`src/rtl/cpu_ctrl_pkg.sv`:
```
// Shared types and constants for the multicycle core control path:
// sequencer state encoding, named phase numbers and the default phase count.
package cpu_ctrl_pkg;

    typedef enum logic [1:0] {
        ST_IDLE = 2'd0,
        ST_RUN  = 2'd1,
        ST_HALT = 2'd2
    } seq_state_t;

    localparam int PH_FETCH  = 0;
    localparam int PH_DECODE = 1;
    localparam int PH_EXEC   = 2;
    localparam int PH_MEM    = 3;
    localparam int PH_WB     = 4;

    localparam int NUM_PHASES_DEF = 5;

    // Phase number of the final phase of an instruction.
    function automatic logic [2:0] last_phase(input int num_phases);
        return 3'(num_phases - 1);
    endfunction

endpackage

```
`src/rtl/btn_sync_edge.sv`:
```
// Operator button conditioner: SYNC_STAGES-deep synchronizer for an
// asynchronous level input, followed by a history flop for rising-edge
// detection. The rise output is decoded from flops only.
module btn_sync_edge #(
    parameter int SYNC_STAGES = 2
) (
    input  logic clk,
    input  logic rst,
    input  logic btn,
    output logic rise
);

    logic [SYNC_STAGES-1:0] sync_reg;
    logic                   hist_reg;

    // Shift the raw button through the synchronizer chain and keep one
    // cycle of history of the settled value.
    always_ff @(posedge clk) begin
        if (!rst) begin
            sync_reg <= '0;
            hist_reg <= 1'b0;
        end else begin
            sync_reg <= {sync_reg[SYNC_STAGES-2:0], btn};
            hist_reg <= sync_reg[SYNC_STAGES-1];
        end
    end

    assign rise = sync_reg[SYNC_STAGES-1] & ~hist_reg;

endmodule

```
`src/rtl/phase_sequencer.sv`:
```
// Phase sequencer for the multicycle core: turns the exec button and the
// decoder's stop_flag into IDLE/RUN/HALT state, the phase count, the p0
// strobe and a retired-instruction counter.
// Optional feature macro: PHASE_SEQ_STEP_EN adds a single-step button.
module phase_sequencer
    import cpu_ctrl_pkg::*;
#(
    parameter int NUM_PHASES  = NUM_PHASES_DEF,
    parameter int SYNC_STAGES = 2,
    parameter int CNT_W       = 16
) (
    input  logic             clk,
    input  logic             rst,
    input  logic             exec,
    input  logic             stop_flag,
`ifdef PHASE_SEQ_STEP_EN
    input  logic             step,
`endif
    output logic [2:0]       phase,
    output logic             p0,
    output logic             executing,
    output logic             halted,
    output logic             instr_done,
    output logic [CNT_W-1:0] retired
);

    localparam logic [2:0] LAST_PH = last_phase(NUM_PHASES);

    seq_state_t       state_reg, state_next;
    logic [2:0]       phase_reg, phase_next;
    logic             stop_req_reg, stop_req_next;
    logic             halt_req_reg, halt_req_next;
    logic [CNT_W-1:0] retired_reg, retired_next;
    logic             exec_rise;

    btn_sync_edge #(.SYNC_STAGES(SYNC_STAGES)) u_exec_sync (
        .clk  (clk),
        .rst  (rst),
        .btn  (exec),
        .rise (exec_rise)
    );

`ifdef PHASE_SEQ_STEP_EN
    logic step_rise;

    btn_sync_edge #(.SYNC_STAGES(SYNC_STAGES)) u_step_sync (
        .clk  (clk),
        .rst  (rst),
        .btn  (step),
        .rise (step_rise)
    );
`endif

    // State, phase, sticky end-of-instruction requests and retire counter.
    always_ff @(posedge clk) begin
        if (!rst) begin
            state_reg    <= ST_IDLE;
            phase_reg    <= 3'd0;
            stop_req_reg <= 1'b0;
            halt_req_reg <= 1'b0;
            retired_reg  <= '0;
        end else begin
            state_reg    <= state_next;
            phase_reg    <= phase_next;
            stop_req_reg <= stop_req_next;
            halt_req_reg <= halt_req_next;
            retired_reg  <= retired_next;
        end
    end

    // Next-state logic: start on a button edge, step phases in RUN, and
    // decide HALT/IDLE/RUN only at the edge that ends the last phase.
    always_comb begin
        state_next    = state_reg;
        phase_next    = phase_reg;
        stop_req_next = stop_req_reg;
        halt_req_next = halt_req_reg;
        retired_next  = retired_reg;
        case (state_reg)
            ST_IDLE: begin
                if (exec_rise) begin
                    state_next    = ST_RUN;
                    phase_next    = 3'd0;
                    stop_req_next = 1'b0;
                    halt_req_next = 1'b0;
                end
`ifdef PHASE_SEQ_STEP_EN
                else if (step_rise) begin
                    // One-shot: the preset stop request ends the run
                    // after exactly one instruction.
                    state_next    = ST_RUN;
                    phase_next    = 3'd0;
                    stop_req_next = 1'b1;
                    halt_req_next = 1'b0;
                end
`endif
            end
            ST_HALT: begin
                if (exec_rise) begin
                    state_next    = ST_RUN;
                    phase_next    = 3'd0;
                    stop_req_next = 1'b0;
                    halt_req_next = 1'b0;
                end
            end
            ST_RUN: begin
                if (phase_reg == LAST_PH) begin
                    retired_next  = retired_reg + {{(CNT_W-1){1'b0}}, 1'b1};
                    phase_next    = 3'd0;
                    stop_req_next = 1'b0;
                    halt_req_next = 1'b0;
                    // Halt outranks an operator stop in the same instruction.
                    if (halt_req_reg || stop_flag) begin
                        state_next = ST_HALT;
                    end else if (stop_req_reg || exec_rise) begin
                        state_next = ST_IDLE;
                    end else begin
                        state_next = ST_RUN;
                    end
                end else begin
                    phase_next = phase_reg + 3'd1;
                    if (exec_rise) begin
                        stop_req_next = 1'b1;
                    end
                    if (stop_flag) begin
                        halt_req_next = 1'b1;
                    end
                end
            end
            default: begin
                state_next    = ST_IDLE;
                phase_next    = 3'd0;
                stop_req_next = 1'b0;
                halt_req_next = 1'b0;
            end
        endcase
    end

    assign phase      = phase_reg;
    assign executing  = (state_reg == ST_RUN);
    assign halted     = (state_reg == ST_HALT);
    assign p0         = executing && (phase_reg == 3'd0);
    assign instr_done = executing && (phase_reg == LAST_PH);
    assign retired    = retired_reg;

endmodule

```
`config.mk`:
```
export PLATFORM = asap7
export DESIGN_NAME = phase_sequencer
export DESIGN_NICKNAME = d
export VERILOG_FILES = /design/src/rtl/cpu_ctrl_pkg.sv /design/src/rtl/btn_sync_edge.sv /design/src/rtl/phase_sequencer.sv
export SDC_FILE = /design/constraint.sdc
export NUM_CORES = 1
export LEC_CHECK = 0
export ABC_AREA = 0
export BUFFER_PORTS_ARGS = -buffer_cell BUFx2_ASAP7_75t_R
export CAP_MARGIN = 30
export CORE_MARGIN = 1.2
export CORE_UTILIZATION = 25
export CORNER = BC
export CTS_BUF_LIST = BUFx16f_ASAP7_75t_R
export CTS_CLUSTER_SIZE = 20
export DETAILED_ROUTE_END_ITERATION = 10
export GPL_ROUTABILITY_DRIVEN = 0
export RECOVER_POWER = 25
export SYNTH_ARGS = -nofsm -noshare
export SYNTH_HDL_FRONTEND = slang
export SYNTH_SLANG_ARGS = --single-unit
```
`constraint.sdc`:
```
# times in ps, capacitances in fF
create_clock -name clk -period 380 [get_ports clk]
set_input_delay 38 -clock clk [delete_from_list [all_inputs] [get_ports clk]]
set_output_delay 38 -clock clk [all_outputs]
set_load 1 [all_outputs]
```
# Word level (Yosys, flattened, before mapping)
# Index checks and enable logic that the tools add are counted.
# Widths: inputs -> output; s select.
[totals] register_bits=26 latchBits=0 ram_bits=0 romBits=0 input_bits=4 output_inout_bits=23 word_cells=44 n_memories=0
[op_classes] add_sub_neg=2 multipliers=0 div=0 n_lt_le_gt_ge=0 eq_ne=7 shift=0 n_mux=15 n_bitwise=2 reduce_logical=11
[ops] operator="$add 16x1->16 const B" n=1
[ops] operator="$reduce_and 2->1" n=4
[ops] operator="$mux 1" n=6
[ops] operator="$mux 2" n=3
[ops] operator="$mux 3" n=2
[ops] operator="$pmux 3 s2" n=1
[ops] operator="$ne 2x1->1 const B" n=2
[ops] operator="$pmux 1 s2" n=2
[ops] operator="$pmux 2 s2" n=1
[ops] operator="$add 3x1->3 const B" n=1
[ops] operator="$eq 3x3->1 const B" n=1
[ops] operator="$logic_not 3->1" n=1
[ops] operator="$ne 3x1->1 const B" n=1
[ops] operator="$ne 3x2->1 const B" n=1
[ops] operator="$eq 2x1->1 const B" n=1
[ops] operator="$eq 2x2->1 const B" n=1
[ops] operator="$logic_and 1x1->1" n=2
[ops] operator="$logic_not 2->1" n=1
[ops] operator="$logic_or 1x1->1" n=2
[ops] operator="$reduce_or 2->1" n=1
[ops] operator="$and 1x1->1" n=1
[ops] operator="$not 1->1" n=1

# Longest topological paths before layout
# Gate-level depths: netlist of run 1.
[depth] ltp_word=7 mapped_depth=6 mapped_depth_nobuf=5

# Modules after synthesis
# From an unflattened synthesis of run 1, not the netlist that was laid out.
[hier_totals] cells_unflattened=171 hier_area_um2=21.156
[by_module_without_submodules] module="phase_sequencer" n_inst=1 cells_per_inst=162 area_per_inst_um2=19.596
[by_module_without_submodules] module="btn_sync_edge" n_inst=1 cells_per_inst=9 area_per_inst_um2=1.560

# Worst setup path before layout of run 1
# OpenSTA, ideal clock, no wires.
[synth_timing] path_type="reg-to-reg" from="register retired_reg[0] (netlist: retired[0])" to="register retired_reg[5] (netlist: retired[5])" setup_time_ps=15.2 t_arrival_ps=178.8 required_ps=364.8 slack_ps=186.0 path_stages_with_launch=7 path_buffers=1 cell_sequence="DFFHQNx1 -> OR2x2 -> OR5x1 -> BUFx6f -> OR4x1 -> NAND2x1 -> AND3x2"
[synth_between] elab_chain_len=1
[synth_lines] element="from (decl)" line_no="phase_sequencer.sv:33" source="logic [CNT_W-1:0] retired_reg, retired_next;"
[synth_lines] element="from (signal assigned)" line_no="phase_sequencer.sv:67" source="retired_reg <= retired_next;"
[synth_lines] element="$add 16x1->16" line_no="phase_sequencer.sv:108" source="retired_next = retired_reg + {{(CNT_W-1){1'b0}}, 1'b1};"
# Every way passes these cells.
# A chain may end at the register's enable or synchronous reset.

# Worst setup path in the final report of run 1
[layout_timing] from="register phase_reg[0] (netlist: phase[0])" to="register retired_reg[13] (netlist: retired[13])"
[layout_between] elab_chain_len=2
[layout_lines] element="from (decl)" line_no="phase_sequencer.sv:30" source="logic [2:0] phase_reg, phase_next;"
[layout_lines] element="from (signal assigned)" line_no="phase_sequencer.sv:64" source="phase_reg <= phase_next;"
[layout_lines] element="$eq 3x3->1" line_no="phase_sequencer.sv:107" source="if (phase_reg == LAST_PH) begin"
[layout_lines] element="$reduce_and 2->1 (no line)"
# Every way passes these cells.

==> results of run 1 <==
[worst max-delay path by stage]
stage | startpoint | slack (ps) | cells past startpoint | endpoint
floorplan | retired[0]$_SDFFE_PN0P_ | 186 | 6 | retired[5]$_SDFFE_PN0P_
global placement | retired[0]$_SDFFE_PN0P_ | 176 | 5 | retired[9]$_SDFFE_PN0P_
detailed placement | phase[0]$_SDFFE_PN0P_ | 174 | 5 | retired[9]$_SDFFE_PN0P_
CTS | state_reg[0]$_SDFFE_PN0P_ | 174 | 4 | instr_done
global route | phase[0]$_SDFFE_PN0P_ | 170 | 5 | retired[13]$_SDFFE_PN0P_
finish | phase[0]$_SDFFE_PN0P_ | 175 | 5 | retired[13]$_SDFFE_PN0P_
[cell usage in the layout, fill, tap and decap left out]
cell / n
NAND2x1: 8
OR2x2: 5
DFFHQNx1: 26
OA21x2: 2
AND4x1: 4
OR4x1: 7
AOI21x1: 1
BUFx16f: 3
AO21x1: 4
BUFx2: 26
AND2x2: 20
OR5x1: 1
XNOR2x1: 3
OR3x1: 8
INVx2: 1
OAI21x1: 3
INVx1: 24
AND2x4: 1
XNOR2x2: 8
AND3x1: 7
AO32x1: 1
AND3x2: 1
[metrics by stage]
| stage | total power [mW] | setup WS, ps | utilization, % | area, sq um |
|---|---|---|---|---|
| final | 0.230 | 175 | 32.6 | 21.9 |
| after global routing | 0.236 | 170 | 32.6 | 21.9 |
| after CTS | 0.233 | 174 | 32.6 | 21.9 |
| after detailed placement | 0.122 | 174 | 31.0 | 20.9 |
| after global placement | 0.122 | 176 | 31.0 | 20.9 |
| after floorplan | 0.120 | 186 | - | 17.6 |
[metal layers]
metal,up-vias,routed length [um],GRT usage [%]
M7,-,0,0
M6,0,0,0
M5,0,13,0.956
M4,18,26,2.02
M3,34,136,6.26
M2,582,113,6.18
M1,485,-,-
[worst reg2reg max path, stage delays in order (launching register included)]
cell and delay, ps:
DFFHQNx1 50, NAND2x1 12, OR5x1 63, OR4x1 42, XNOR2x1 19, AND2x4 14
[power by group]
group          switching (mW)  total (mW)  internal [mW]  leakage, nW
sequential            0.00161       0.107          0.106         4.28
combinational         0.00598      0.0121        0.00610         8.99
clock                  0.0378       0.111         0.0731         1.01
[logic make-up after synthesis]
group           count (synthesis)
xor+xnor                       11
buf+inv                        28
compound gates                 11
simple gates                   62
flops                          26
[cell type report]
class,count,area (sq um)
fillers,337,45.4
multi-input cells,84,8.63
flip-flops and latches,26,7.58
repair buffers,26,1.90
well taps,60,1.75
inverters,24,1.05
clock buffers,3,0.962
clock inverters,1,0.0583
==> flow_summary.json, run 1 <==
{
  "largest_reg_flops": 16,
  "crit_slowest_cell": "OR5x1",
  "track_usage_pct": 3.16,
  "cts_tree": "done",
  "vias": 1119,
  "post_synth_main_area_contributors": "DFFHQNx1, AND2x2, XNOR2x2",
  "cp.required_ps": 404,
  "cts_sinks": 26,
  "ant_nets": 0,
  "holdPathEnd": "u_exec_sync.sync_reg[0]$_SDFF_PN0_",
  "max-cap-violations": 0,
  "status": "complete, no violations",
  "clk_pin_slew_ps": 9,
  "dp_hpwl_um": 220,
  "cts_buffer_depth": 2,
  "dp.cells": 220,
  "crit_chain": "NAND2x1, OR5x1, OR4x1, XNOR2x1, AND2x4",
  "synth_area_sq_um": 17.6,
  "grt_pass1_vias": 1030,
  "critPathArrivalTime_ps": 229,
  "r2r_cells": 5,
  "cp_max_fo": 14,
  "r2r-start": "phase[0]$_SDFFE_PN0P_",
  "synthSimpleGateAreaFrac_pct": 32.3,
  "relSlewSlack_pct": 77.0,
  "cp_top_family": "simple AND/OR/NAND/NOR gates",
  "cts_setup_buffers": 0,
  "rows": 30,
  "port-buffer-count": 26,
  "drc": 0,
  "pwr_density_cell_nw_per_um2": 10500,
  "dieHeight_um": 10.8,
  "final_cells": 224,
  "htree_num_levels": 1,
  "whs_ps": 20.8,
  "critPathKind": "flip-flop to flip-flop",
  "cp_num_buf_inv": 0,
  "synth_cell_types": 21,
  "end_kind": "flip-flop",
  "layout-drive-gt1-share_pct": 40.9,
  "period_share_pct": 53.9,
  "cts-hold-fix-buffers": 0,
  "drt_first_iter_violations": 25,
  "synth_xor_area_share_pct": 10.3,
  "synth_comb_area_leader": "simple AND/OR/NAND/NOR gates",
  "hold_violations": 0,
  "avgSynthCellArea_sq_um": 0.128,
  "yosysMostFrequentCell": "DFFHQNx1",
  "max_freq_mhz": 4880,
  "power_leakage_nw": 14.3,
  "wl_per_cell_um": 1.29,
  "yosysTopAreaCell": "DFFHQNx1",
  "setup_tns_ps": 0,
  "startpoint_type": "flip-flop",
  "rsz0062_at_grt": "false",
  "dieArea_sq_um": 117,
  "clk_latency_ps": 29,
  "area_delta_synth_final_pct": 24.4,
  "final.setup_skew_ps": 1.61,
  "r2r_end": "retired[13]$_SDFFE_PN0P_",
  "yosys_warnings": 1,
  "dr.pass1.iters": 3,
  "min_path_type": "primary input to flip-flop",
  "critPathMaxStageDelay_ps": 63,
  "cts_root_buf": "BUFx16f",
  "ys_top_cells_by_count": "DFFHQNx1, INVx1, AND2x2",
  "numCtsBuffers": 3,
  "synth_nets": 142,
  "nets": 169,
  "die_x_um": 10.8,
  "start_util_pct": 26.2,
  "setup_viol": 0,
  "slew_violations": 0,
  "ys_seq_area_share_pct": 43.0,
  "min_period_ps": 205,
  "postSynthCellCount": 138,
  "num_antenna_cells": 0,
  "ir_drop_mv": 3.52,
  "synth-adder-area-share_pct": 0,
  "overflow": 0,
  "grt_pass1_wl_um": 456,
  "synthDominantCellAreaShare_pct": 43.0,
  "grt_max_degree": 24,
  "ys_ff_latch": 26,
  "coreArea_sq_um": 67.4,
  "r2r_slack_ps": 175,
  "holdPathStages": 2,
  "ios": 27,
  "ctsResizeCount": 0,
  "drt_wl_total_um": 290,
  "worst_pin_slew_ps": 73.5,
  "vias_per_cell": 5.00,
  "ys.flop_type": "DFFHQNx1",
  "min-delay-start": "exec",
  "synthArstFlopShare_pct": 0,
  "synth_compound_area_share_pct": 6.45
}
Power figures use the tool's default switching activity.
==> run 2: changes to the inputs <==
- clock period: 380 -> 185 ps (I/O delays scaled with it)
==> run 2 against run 1 <==
Effect of this change: power up 100%; design area up 4.9%; cell count up 4.9%.
==> flow_summary.json, run 2 (synthesized netlist as in run 1, its figures left out) <==
{
  "nets": 181,
  "holdPathStages": 2,
  "cts_tree": "done",
  "ios": 27,
  "die_x_um": 10.8,
  "seqCellArea_sq_um": 7.58,
  "setup_viol": 0,
  "max_freq_mhz": 5660,
  "drc": 0,
  "port-buffer-count": 26,
  "vias_per_cell": 5.02,
  "critPathMaxStageDelay_ps": 38,
  "cp_num_buf_inv": 1,
  "min_period_ps": 177,
  "layout-drive-gt1-share_pct": 45.1,
  "r2r_slack_ps": 8,
  "dieHeight_um": 10.8,
  "dp_hpwl_um": 233,
  "grt_pass1_wl_um": 493,
  "final.setup_skew_ps": 1.57,
  "r2r-start": "retired[1]$_SDFFE_PN0P_",
  "cts_sinks": 26,
  "grt_max_degree": 24,
  "cp.required_ps": 209,
  "overflow": 0,
  "min-delay-start": "exec",
  "max-cap-violations": 0,
  "clk_pin_slew_ps": 9,
  "track_usage_pct": 3.29,
  "ir_drop_mv": 5.01,
  "drt_wl_total_um": 299,
  "m2_length_um": 128,
  "period_share_pct": 95.4,
  "dp.cells": 232,
  "whs_ps": 1.82,
  "final_cell_mix": "DFFHQNx1, BUFx2, INVx1",
  "area_delta_synth_final_pct": 30.4,
  "placed_cell_area_sq_um": 22.0,
  "finalInstanceArea_sq_um": 23.0,
  "cp_top_family": "simple AND/OR/NAND/NOR gates",
  "cts_root_buf": "BUFx16f",
  "numCtsBuffers": 3,
  "slew_violations": 0,
  "cts_buffer_depth": 2,
  "rsz0062_at_grt": "false",
  "m4_length_um": 19,
  "start_util_pct": 26.2,
  "pwr_density_cell_nw_per_um2": 20500,
  "coreArea_sq_um": 67.4,
  "wl_per_cell_um": 1.27,
  "final_cells": 235,
  "vias": 1180,
  "ant_nets": 0,
  "largest_reg_flops": 16,
  "critPathArrivalTime_ps": 201,
  "cp_max_fo": 14,
  "crit_slowest_cell": "DFFHQNx1",
  "r2r_end": "retired[13]$_SDFFE_PN0P_",
  "grt_pass1_vias": 1161,
  "crit_chain": "OR2x2, OR5x1, BUFx6f, OR4x1, XNOR2x1, AND2x4",
  "dieArea_sq_um": 117,
  "relSlewSlack_pct": 80.4,
  "clk_latency_ps": 29,
  "hold_violations": 0,
  "end_kind": "flip-flop",
  "status": "complete, no violations",
  "rows": 30,
  "multi_input_area_sq_um": 8.63,
  "power_leakage_nw": 16.2,
  "drt_first_iter_violations": 13,
  "num_antenna_cells": 0,
  "worst_pin_slew_ps": 62.9,
  "critPathKind": "flip-flop to flip-flop",
  "min_path_type": "primary input to flip-flop",
  "htree_num_levels": 1,
  "holdPathEnd": "u_exec_sync.sync_reg[0]$_SDFF_PN0_",
  "wl_m3_um": 137,
  "r2r_cells": 6,
  "nFillCells": 347,
  "startpoint_type": "flip-flop",
  "dr.pass1.iters": 3
}
run 2: timing repair:
item                                    in CTS  in global routing
hold buffers                                 0                  0
gates resized for setup                      0                  1
endpoints found under the setup margin       0                  1
setup buffers                                0                  0
run 2: cell type report:
type | instances | share of cell area, %
multi-input combinational | 84 | 37.5
timing repair buffer | 38 | 13.1
tap | 60 | 7.61
inverter | 24 | 4.63
sequential | 26 | 33.0
clock buffer | 3 | 4.19
run 2: where the power goes:
part	internal [mW]	switching [mW]
sequential	0.217	0.00249
combinational	0.0142	0.0138
clock	0.148	0.0756
run 2: per-stage QoR:
step	total power [mW]	TNS [ps]	utilization, %	worst slack (ps)
2_1_floorplan	0.246	-17.4	-	-5.71
3_3_place_gp	0.254	0	32.7	6.47
3_5_place_dp	0.254	0	32.7	5.70
4_1_cts	0.474	0	34.1	3.01
5_1_grt	0.481	0	34.1	2.69
6_report	0.472	0	34.1	8.42
run 2: per-layer routing:
layer	global-route usage (%)	vias to the layer above	share of wire [%]
M7	0	-	0
M6	0	0	0
M5	1.21	0	4.3
M4	1.35	18	6.4
M3	6.18	50	46
M2	7.32	603	43
M1	-	509	-
run 2: worst max path at each step:
stage	start	end	slack, ps	cells past startpoint
3_3_place_gp	retired[5]$_SDFFE_PN0P_	retired[13]$_SDFFE_PN0P_	6	5
3_5_place_dp	retired[5]$_SDFFE_PN0P_	retired[13]$_SDFFE_PN0P_	6	5
4_1_cts	state_reg[0]$_SDFFE_PN0P_	p0	3	5
5_1_grt	state_reg[0]$_SDFFE_PN0P_	p0	3	5
6_report	retired[1]$_SDFFE_PN0P_	retired[13]$_SDFFE_PN0P_	8	6
2_1_floorplan	phase[0]$_SDFFE_PN0P_	retired[13]$_SDFFE_PN0P_	-6	6
